`config.mk`:
```
export PLATFORM = ihp-sg13g2
export DESIGN_NAME = neureka_tcdm_split_reorder_flat
export DESIGN_NICKNAME = d
export VERILOG_FILES = /design/src/rtl/neureka_tcdm_split_reorder_if.sv /design/src/rtl/neureka_tcdm_split_reorder.sv /design/src/flat_wrapper.sv
export SDC_FILE = /design/constraint.sdc
export NUM_CORES = 1
export LEC_CHECK = 0
export ABC_CLOCK_PERIOD_IN_PS = 1600
export BUFFER_PORTS_ARGS = -buffer_cell sg13g2_buf_2
export CAP_MARGIN = 40
export CORE_AREA = 24 24 517 520
export DETAILED_ROUTE_END_ITERATION = 7
export DIE_AREA = 0 0 541 544
export PLACE_DENSITY = 0.71
export SYNTH_ARGS = -nofsm -noshare
export SYNTH_HDL_FRONTEND = slang
export SYNTH_SLANG_ARGS = --single-unit
```
`constraint.sdc`:
```
create_clock -name clk_i -period 1.6 [get_ports clk_i]
set_input_delay 0.24 -clock clk_i [delete_from_list [all_inputs] [get_ports clk_i]]
set_output_delay 0.24 -clock clk_i [all_outputs]
set_load 0.05 [all_outputs]
```
`src/rtl/neureka_tcdm_split_reorder_if.sv`:
```
// Bus bundle between the wide HCI-style initiator and the MP narrow TCDM ports.
// Handshakes: wide request fires on wide_req & wide_gnt, a port request on tcdm_req & tcdm_gnt,
// a wide read beat on wide_r_valid & wide_r_ready; tcdm_r_valid has no backpressure.
interface neureka_tcdm_split_reorder_if #(
  parameter int unsigned BW = 288,
  parameter int unsigned MP = BW / 32
);
  logic                 wide_req;
  logic                 wide_gnt;
  logic [31:0]          wide_add;
  logic                 wide_wen;
  logic [BW/8-1:0]      wide_be;
  logic [BW-1:0]        wide_data;
  logic [BW-1:0]        wide_r_data;
  logic                 wide_r_valid;
  logic                 wide_r_ready;
  logic [MP-1:0]        tcdm_req;
  logic [MP-1:0]        tcdm_gnt;
  logic [MP-1:0][31:0]  tcdm_add;
  logic [MP-1:0]        tcdm_wen;
  logic [MP-1:0][3:0]   tcdm_be;
  logic [MP-1:0][31:0]  tcdm_data;
  logic [MP-1:0][31:0]  tcdm_r_data;
  logic [MP-1:0]        tcdm_r_valid;

  modport slave (
    input  wide_req, wide_add, wide_wen, wide_be, wide_data, wide_r_ready,
    input  tcdm_gnt, tcdm_r_data, tcdm_r_valid,
    output wide_gnt, wide_r_data, wide_r_valid,
    output tcdm_req, tcdm_add, tcdm_wen, tcdm_be, tcdm_data
  );

  modport master (
    output wide_req, wide_add, wide_wen, wide_be, wide_data, wide_r_ready,
    output tcdm_gnt, tcdm_r_data, tcdm_r_valid,
    input  wide_gnt, wide_r_data, wide_r_valid,
    input  tcdm_req, tcdm_add, tcdm_wen, tcdm_be, tcdm_data
  );
endinterface

```
`src/rtl/neureka_tcdm_split_reorder.sv`:
```
// Splits a wide initiator request into MP independently handshaking 32-bit TCDM ports
// and re-aligns per-port read responses in small FIFOs into one wide beat.
module neureka_tcdm_split_reorder #(
  parameter int unsigned BW         = 288,
  parameter int unsigned MP         = BW / 32,
  parameter int unsigned RESP_DEPTH = 4
) (
  input  logic                          clk_i,
  input  logic                          rst_ni,
  input  logic                          clear_i,
  neureka_tcdm_split_reorder_if.slave   bus,
  output logic                          busy_o
);
  localparam int unsigned CW      = $clog2(RESP_DEPTH + 1);
  localparam int unsigned PW      = $clog2(RESP_DEPTH);
  localparam logic [CW-1:0] DEPTH_C = CW'(RESP_DEPTH);
  localparam logic [PW-1:0] LAST_C  = PW'(RESP_DEPTH - 1);

  logic [MP-1:0]   r_done;
  logic [CW-1:0]   r_credit [MP];
  logic [CW-1:0]   r_count  [MP];
  logic [PW-1:0]   r_wptr   [MP];
  logic [PW-1:0]   r_rptr   [MP];
  logic [31:0]     r_mem    [MP][RESP_DEPTH];

  logic [MP-1:0]   w_req;
  logic [MP-1:0]   w_hs;
  logic [MP-1:0]   w_nonempty;
  logic [MP-1:0]   w_credit_nz;
  logic            w_gnt;
  logic            w_valid;
  logic            w_pop;

  function automatic logic [PW-1:0] next_ptr(input logic [PW-1:0] ptr);
    return (ptr == LAST_C) ? '0 : ptr + PW'(1);
  endfunction

  always_comb begin
    bus.wide_r_data = '0;
    w_req           = '0;
    w_nonempty      = '0;
    w_credit_nz     = '0;
    for (int p = 0; p < MP; p++) begin
      bus.tcdm_add[p]  = bus.wide_add + 32'(4 * p);
      bus.tcdm_be[p]   = bus.wide_be[4*p +: 4];
      bus.tcdm_data[p] = bus.wide_data[32*p +: 32];
      bus.tcdm_wen[p]  = bus.wide_wen;
      // A read is only issued if its response is guaranteed a FIFO slot.
      w_req[p]         = bus.wide_req & ~r_done[p] & (~bus.wide_wen | (r_credit[p] < DEPTH_C));
      w_nonempty[p]    = (r_count[p] != '0);
      w_credit_nz[p]   = (r_credit[p] != '0);
      bus.wide_r_data[32*p +: 32] = r_mem[p][r_rptr[p]];
    end
    w_hs             = w_req & bus.tcdm_gnt;
    w_gnt            = bus.wide_req & (&(r_done | w_hs));
    w_valid          = &w_nonempty;
    w_pop            = w_valid & bus.wide_r_ready;
    bus.tcdm_req     = w_req;
    bus.wide_gnt     = w_gnt;
    bus.wide_r_valid = w_valid;
    busy_o           = (|r_done) | (|w_credit_nz) | (|w_nonempty);
  end

  always_ff @(posedge clk_i or negedge rst_ni) begin
    if (!rst_ni) begin
      r_done <= '0;
      for (int p = 0; p < MP; p++) begin
        r_credit[p] <= '0;
        r_count[p]  <= '0;
        r_wptr[p]   <= '0;
        r_rptr[p]   <= '0;
      end
    end else if (clear_i) begin
      r_done <= '0;
      for (int p = 0; p < MP; p++) begin
        r_credit[p] <= '0;
        r_count[p]  <= '0;
        r_wptr[p]   <= '0;
        r_rptr[p]   <= '0;
      end
    end else begin
      if (w_gnt) r_done <= '0;
      else       r_done <= r_done | w_hs;
      for (int p = 0; p < MP; p++) begin
        // Credits track reads issued but not yet popped (in flight plus queued).
        if ((w_hs[p] & bus.wide_wen) & ~w_pop)
          r_credit[p] <= r_credit[p] + CW'(1);
        else if (~(w_hs[p] & bus.wide_wen) & w_pop)
          r_credit[p] <= r_credit[p] - CW'(1);
        if (bus.tcdm_r_valid[p]) r_wptr[p] <= next_ptr(r_wptr[p]);
        if (w_pop)               r_rptr[p] <= next_ptr(r_rptr[p]);
        if (bus.tcdm_r_valid[p] & ~w_pop)
          r_count[p] <= r_count[p] + CW'(1);
        else if (~bus.tcdm_r_valid[p] & w_pop)
          r_count[p] <= r_count[p] - CW'(1);
      end
    end
  end

  always_ff @(posedge clk_i) begin
    for (int p = 0; p < MP; p++) begin
      if (bus.tcdm_r_valid[p]) r_mem[p][r_wptr[p]] <= bus.tcdm_r_data[p];
    end
  end

endmodule
```
`src/flat_wrapper.sv`:
```
// flat-port wrapper written by rule: the top's interface ports become plain ports
module neureka_tcdm_split_reorder_flat 
#(
  parameter int unsigned BW         = 288,
  parameter int unsigned MP         = BW / 32,
  parameter int unsigned RESP_DEPTH = 4
)
  (clk_i, rst_ni, clear_i, busy_o, bus_wide_req, bus_wide_add, bus_wide_wen, bus_wide_be, bus_wide_data, bus_wide_r_ready, bus_tcdm_gnt, bus_tcdm_r_data, bus_tcdm_r_valid, bus_wide_gnt, bus_wide_r_data, bus_wide_r_valid, bus_tcdm_req, bus_tcdm_add, bus_tcdm_wen, bus_tcdm_be, bus_tcdm_data);
  neureka_tcdm_split_reorder_if #(.BW(BW), .MP(MP)) bus_i ();
  input  logic clk_i;
  input  logic rst_ni;
  input  logic clear_i;
  output logic busy_o;
  input wire logic [$bits(bus_i.wide_req)-1:0] bus_wide_req;
  input wire logic [$bits(bus_i.wide_add)-1:0] bus_wide_add;
  input wire logic [$bits(bus_i.wide_wen)-1:0] bus_wide_wen;
  input wire logic [$bits(bus_i.wide_be)-1:0] bus_wide_be;
  input wire logic [$bits(bus_i.wide_data)-1:0] bus_wide_data;
  input wire logic [$bits(bus_i.wide_r_ready)-1:0] bus_wide_r_ready;
  input wire logic [$bits(bus_i.tcdm_gnt)-1:0] bus_tcdm_gnt;
  input wire logic [$bits(bus_i.tcdm_r_data)-1:0] bus_tcdm_r_data;
  input wire logic [$bits(bus_i.tcdm_r_valid)-1:0] bus_tcdm_r_valid;
  output wire logic [$bits(bus_i.wide_gnt)-1:0] bus_wide_gnt;
  output wire logic [$bits(bus_i.wide_r_data)-1:0] bus_wide_r_data;
  output wire logic [$bits(bus_i.wide_r_valid)-1:0] bus_wide_r_valid;
  output wire logic [$bits(bus_i.tcdm_req)-1:0] bus_tcdm_req;
  output wire logic [$bits(bus_i.tcdm_add)-1:0] bus_tcdm_add;
  output wire logic [$bits(bus_i.tcdm_wen)-1:0] bus_tcdm_wen;
  output wire logic [$bits(bus_i.tcdm_be)-1:0] bus_tcdm_be;
  output wire logic [$bits(bus_i.tcdm_data)-1:0] bus_tcdm_data;
  assign bus_i.wide_req = bus_wide_req;
  assign bus_i.wide_add = bus_wide_add;
  assign bus_i.wide_wen = bus_wide_wen;
  assign bus_i.wide_be = bus_wide_be;
  assign bus_i.wide_data = bus_wide_data;
  assign bus_i.wide_r_ready = bus_wide_r_ready;
  assign bus_i.tcdm_gnt = bus_tcdm_gnt;
  assign bus_i.tcdm_r_data = bus_tcdm_r_data;
  assign bus_i.tcdm_r_valid = bus_tcdm_r_valid;
  assign bus_wide_gnt = bus_i.wide_gnt;
  assign bus_wide_r_data = bus_i.wide_r_data;
  assign bus_wide_r_valid = bus_i.wide_r_valid;
  assign bus_tcdm_req = bus_i.tcdm_req;
  assign bus_tcdm_add = bus_i.tcdm_add;
  assign bus_tcdm_wen = bus_i.tcdm_wen;
  assign bus_tcdm_be = bus_i.tcdm_be;
  assign bus_tcdm_data = bus_i.tcdm_data;
  neureka_tcdm_split_reorder #(.BW(BW), .MP(MP), .RESP_DEPTH(RESP_DEPTH)) u_core (.clk_i(clk_i), .rst_ni(rst_ni), .clear_i(clear_i), .bus(bus_i), .busy_o(busy_o));
endmodule
```
# Word level (Yosys, flattened, before mapping)

Memories as Yosys holds them, arrays and structs flattened.
Cells that the tools add are included.

Register bits: 99
Memory bits (writable): 1152
Input bits: 668
Output and inout bits: 921
Word-level logic and storage cells: 480
Memories kept: 1

Add/sub/neg operators: 62
$lt $le $gt $ge: 36
Eq/ne operators: 18
Mux-type cells: 141
Bitwise logic cells: 125
Reductions and logical operators: 60

Memories:

| memory       | depth | width | read ports | clocked after Yosys merged registers in | write ports | RTL line                         | text |
|---|---|---|---|---|---|---|---|
| u_core.r_mem | 9     | 128   | 9          | 0                                       | 9           | neureka_tcdm_split_reorder.sv:24 | `logic [31:0] r_mem [MP][RESP_DEPTH];` |

Operators with widths:

| cell                                                                          | number |
|---|---|
| 128-bit 2-to-1 mux                                                            | 9 |
| 32-bit 2-to-1 mux                                                             | 27 |
| 32-bit binary-select mux with 2-bit select                                    | 9 |
| 32-bit demux with 2-bit select                                                | 9 |
| 32-bit by 5-bit adder with 32-bit output (second input constant)              | 4 |
| 3-bit 2-to-1 mux                                                              | 36 |
| 3-bit nonzero test                                                            | 36 |
| 2-bit 2-to-1 mux                                                              | 36 |
| 1-bit bitwise AND                                                             | 65 |
| 32-bit by 4-bit adder with 32-bit output (second input constant)              | 2 |
| 3-bit by 1-bit adder with 3-bit output (second input constant)                | 18 |
| 3-bit greater-or-equal comparator (second input constant)                     | 18 |
| 27-bit 2-to-1 mux                                                             | 2 |
| 2-bit inverter with 3-bit output                                              | 18 |
| 3-bit by 1-bit subtractor with 3-bit output (second input constant)           | 18 |
| 2-bit by 1-bit adder with 2-bit output (second input constant)                | 18 |
| 2-bit equality test (second input constant)                                   | 18 |
| 18-bit 2-to-1 mux                                                             | 2 |
| 32-bit by 3-bit adder with 32-bit output (second input constant)              | 1 |
| 32-bit by 6-bit adder with 32-bit output (second input constant)              | 1 |
| 1-bit inverter                                                                | 29 |
| 3-bit by 1-bit less-than comparator with 1-bit output (second input constant) | 9 |
| 3-bit less-than comparator (second input constant)                            | 9 |
| 9-bit OR reduction                                                            | 3 |
| 8 further kinds                                                               | 45 |

# Depth between registers and ports, before layout

Depth in word-level cells: 10
Depth in mapped cells: 10
Depth with buffers taken out: 5

# Worst setup path before layout

No wires, ideal clock.

Path type: input to output
From: input bus_wide_add[4]
To: output bus_tcdm_add[36]
Arrival time: 1495 ps
Required time: 1360 ps
Slack: -135 ps
Stages: 5
Path buffers: 2
Cell sequence: buf_2 -> inv_1 -> buf_1 -> xnor2_1 -> inv_1

Longest elaborated chain between the ends: 1

RTL lines:

| item                                     | RTL line                         | text |
|---|---|---|
| from (decl)                              | flat_wrapper.sv:15               | `input wire logic [$bits(bus_i.wide_add)-1:0] bus_wide_add;` |
| 32-bit by 3-bit adder with 32-bit output | neureka_tcdm_split_reorder.sv:44 | `bus.tcdm_add[p] = bus.wide_add + 32'(4 * p);` |
| to (decl)                                | flat_wrapper.sv:27               | `output wire logic [$bits(bus_i.tcdm_add)-1:0] bus_tcdm_add;` |

Every way passes these cells.

# Final worst setup path

From: input bus_wide_add[6]
To: output bus_tcdm_add[115]

Longest elaborated chain between the ends: 1

RTL lines:

| item                                     | RTL line |
|---|---|
| 32-bit by 4-bit adder with 32-bit output | neureka_tcdm_split_reorder.sv:44 |

Every way passes these cells.

==> qor.yml <==
outcome:
  status: "finished, violations left"
  violations: "fanout limit, setup timing"
power:
  ir_drop_mv: 18.3
  powerDensity_mw_per_mm2: 687
  total_power_mw: 104
  leakagePower_nw: 7220
floorplanning:
  core_mm2: 0.242
  die_height_um: 544
  ioPinCount: 1589
  initial_utilization_pct: 46.0
  die_x_um: 541
  tap_cells: 0
  die_area_mm2: 0.294
  num_rows: 130
place:
  gp_congestion: 0.624
  place_hpwl_mm: 224
  numPortBuffers: 920
synth:
  syn_avg_cell_area_um2: 24.4
  seq_area_frac_synth_pct: 55.0
  synth_compound_area_share_pct: 0.739
  yosys_register_bits: 1251
  muxShareOfSynthArea_pct: 29.6
  synth_xor_area_share_pct: 3.43
  synthSimpleGateAreaFrac_pct: 4.74
  netlist_area_mm2: 0.111
  synthCells: 4564
  ys_types: 36
  yosysWarnings: 2
  synth_comb_area_leader: "multiplexers"
timing:
  drv_fanout: 1
  drv_slew: 0
  setup_viol: 148
  skew_ps: 23.6
  fin_ws_ps: -281
  worst_pin_slew_ps: 462
  fmax_ghz: 0.532
  maxSlewHeadroom_pct: 81.6
  rsz0062_at_grt: "yes"
  min_period_ps: 1880
  period_share_pct: 118
  hold_violations: 0
setup_path:
  ff2ff_setup_slack_ps: -40
  path_buf_inv: 7
  cp_max_fo: 6
  critical_path_class: "in -> out"
  slowest_stage: "xor2_1"
  endpoint_kind: "output port"
  crit_required_ps: 1360
  crit_chain: "buf_16 > nand4_1 > buf_2 > buf_2 > nor4_2 > buf_8 > buf_1 > nand3_1 > buf_4 > nor2_2 > xor2_1 > buf_8"
  slowest_delay_ps: 200
  crit_arrival_ps: 1640
  critPathTopFamily: "buffers and inverters"
  critPathLaunchType: "input port"
grt:
  grt_pass1_wl_mm: 401
  grt_max_degree: 17
  track_usage_pct: 12.1
  grt_pass1_vias: 45800
  grt-ovfl-total: 0
  grt_antenna_before_repair: 8
route:
  drc: 0
  wl_per_cell_um: 41.4
  wl_metal3_mm: 130
  drt-total-wl_mm: 294
  antenna_left: 0
  first_pass_iters: 5
  vias_per_cell: 5.97
  dr_wl_metal4_mm: 12.3
  vias: 42400
  drtIter0Drc: 2228
  wl_metal2_mm: 144
layout:
  fin_util_pct: 62.6
  mostFrequentLayoutCell: "dfrbpq_1"
  area_growth_pct: 36.1
  drive_gt1_share_pct: 24.1
  mostFrequentLayoutCells: "1216 x dfrbpq_1, 1212 x mux2_1, 1152 x tiehi, 656 x buf_2, 395 x buf_1"
  fin_nets: 7763
clock_tree:
  cts.sinks: 1251
  clockBufferDepth: 4
  numCtsBuffers: 206
  clkSlewWorstSetupHoldPaths_ps: 20
  root_buffer: "buf_16"
  tritoncts: "built"
  cts_max_level: 5
  clock_latency_ps: 440
worst_hold_path:
  hp-class: "in -> reg"
run:
  max_cap_viol_count: 0
cell usage after synthesis, drive strengths merged:
cell    number  area, µm²
a21o         9        114
a21oi       34        308
a221oi      11        160
a22oi        3       32.5
and2        21        191
and3        17        216
and4        13        189
buf        829       6930
dfrbpq    1251      61300
inv         56        305
mux2      1212      22000
mux4       288      11000
nand2      136        991
nand2b       6       54.4
nand3       67        608
nand3b      18        229
nand4       29        316
nor2       159       1180
nor2b       28        254
nor3        38        381
nor4        19        305
o21ai       23        209
or2         17        154
or3         10        127
or4          6       87.1
tiehi        1       7.26
xnor2      190       2760
xor2        73       1060
cell families (layout without fill, tap and decap cells):
family / after synthesis / after routing
mux: 1500 / 1500
flops: 1251 / 1251
buf+inv: 885 / 2268
simple gates: 584 / 584
xor+xnor: 263 / 263
compound gates: 80 / 80
other cells: 1 / 1158
registers in the layout (all words and copies together) (netlist names):
register,cells
u_core.r_credit,27
u_core.r_count,27
u_core.r_rptr,18
u_core.r_mem,1152
u_core.r_wptr,18
u_core.r_done,9
final timing paths:
path,start,end,depth (start not counted)
worst min-delay path,bus_tcdm_r_valid[0],u_core.r_wptr[17],4
worst max-delay path,bus_wide_add[6],bus_tcdm_add[115],12
min in group asynchronous,rst_ni,u_core.r_wptr[17],2
max in group asynchronous,rst_ni,u_core.r_count[0],4
worst max register to register,u_core.r_count[24],u_core.r_count[4],13
worst min register to register,u_core.r_mem[0][316],u_core.r_mem[0][316],1
area by class of cell:
class,count,area (µm²)
Clock buffer,209,9480
Sequential cell,1251,61300
Tie cell,1152,8360
Inverter,56,314
Clock inverter,2,16.3
Fill cell,10600,90600
Antenna cell,6,32.7
Multi-Input combinational cell,2427,43500
Timing Repair Buffer,2001,28600
per-stage QoR:
stage / worst slack (ps) / hold WS [ps] / setup TNS, ps / instance area (µm²) / std cells
after floorplan: -47.6 / 299 / -639 / 120000 / 5715
after global routing: -399 / 16.2 / -51920 / 152000 / 7103
after global placement: -310 / 308 / -12170 / 127000 / 6422
after detailed placement: -284 / 309 / -13440 / 127000 / 6422
after CTS: -253 / 21.3 / -10730 / 147000 / 7020
final: -281 / 101 / -15620 / 152000 / 7104
metal layers:
metal   share of wire (%)  up-vias  track usage, %
Metal1                  -    20900               -
Metal2                 49    20200            26.8
Metal3                 44     1199            19.9
Metal4                4.2      119            1.22
Metal5                2.4        -            1.03
tightest hold or removal path, delay by kind of cell:
kind                      cells  cell delay (ps)
xor gates and xnor gates      1               80
buffers and inverters         1               80
and+or+nand+nor               2               90
repair_timing:
action | in CTS | in global routing
setup buffers | 89 | 114
pin swaps | 68 | 60
setup endpoints to repair | 422 | 504
hold endpoints to repair | 1161 | 3
gates resized for setup | 713 | 529
hold buffers | 302 | 3
cloned | 0 | 0
power by group:
group | internal (mW) | total (mW) | switching, mW
Clock | 19.0 | 28.8 | 9.80
Sequential | 54.8 | 58.1 | 3.33
Combinational | 9.27 | 17.3 | 7.98
Total | 83.0 | 104 | 21.1
Note: power is estimated with default switching activity, not from simulation.
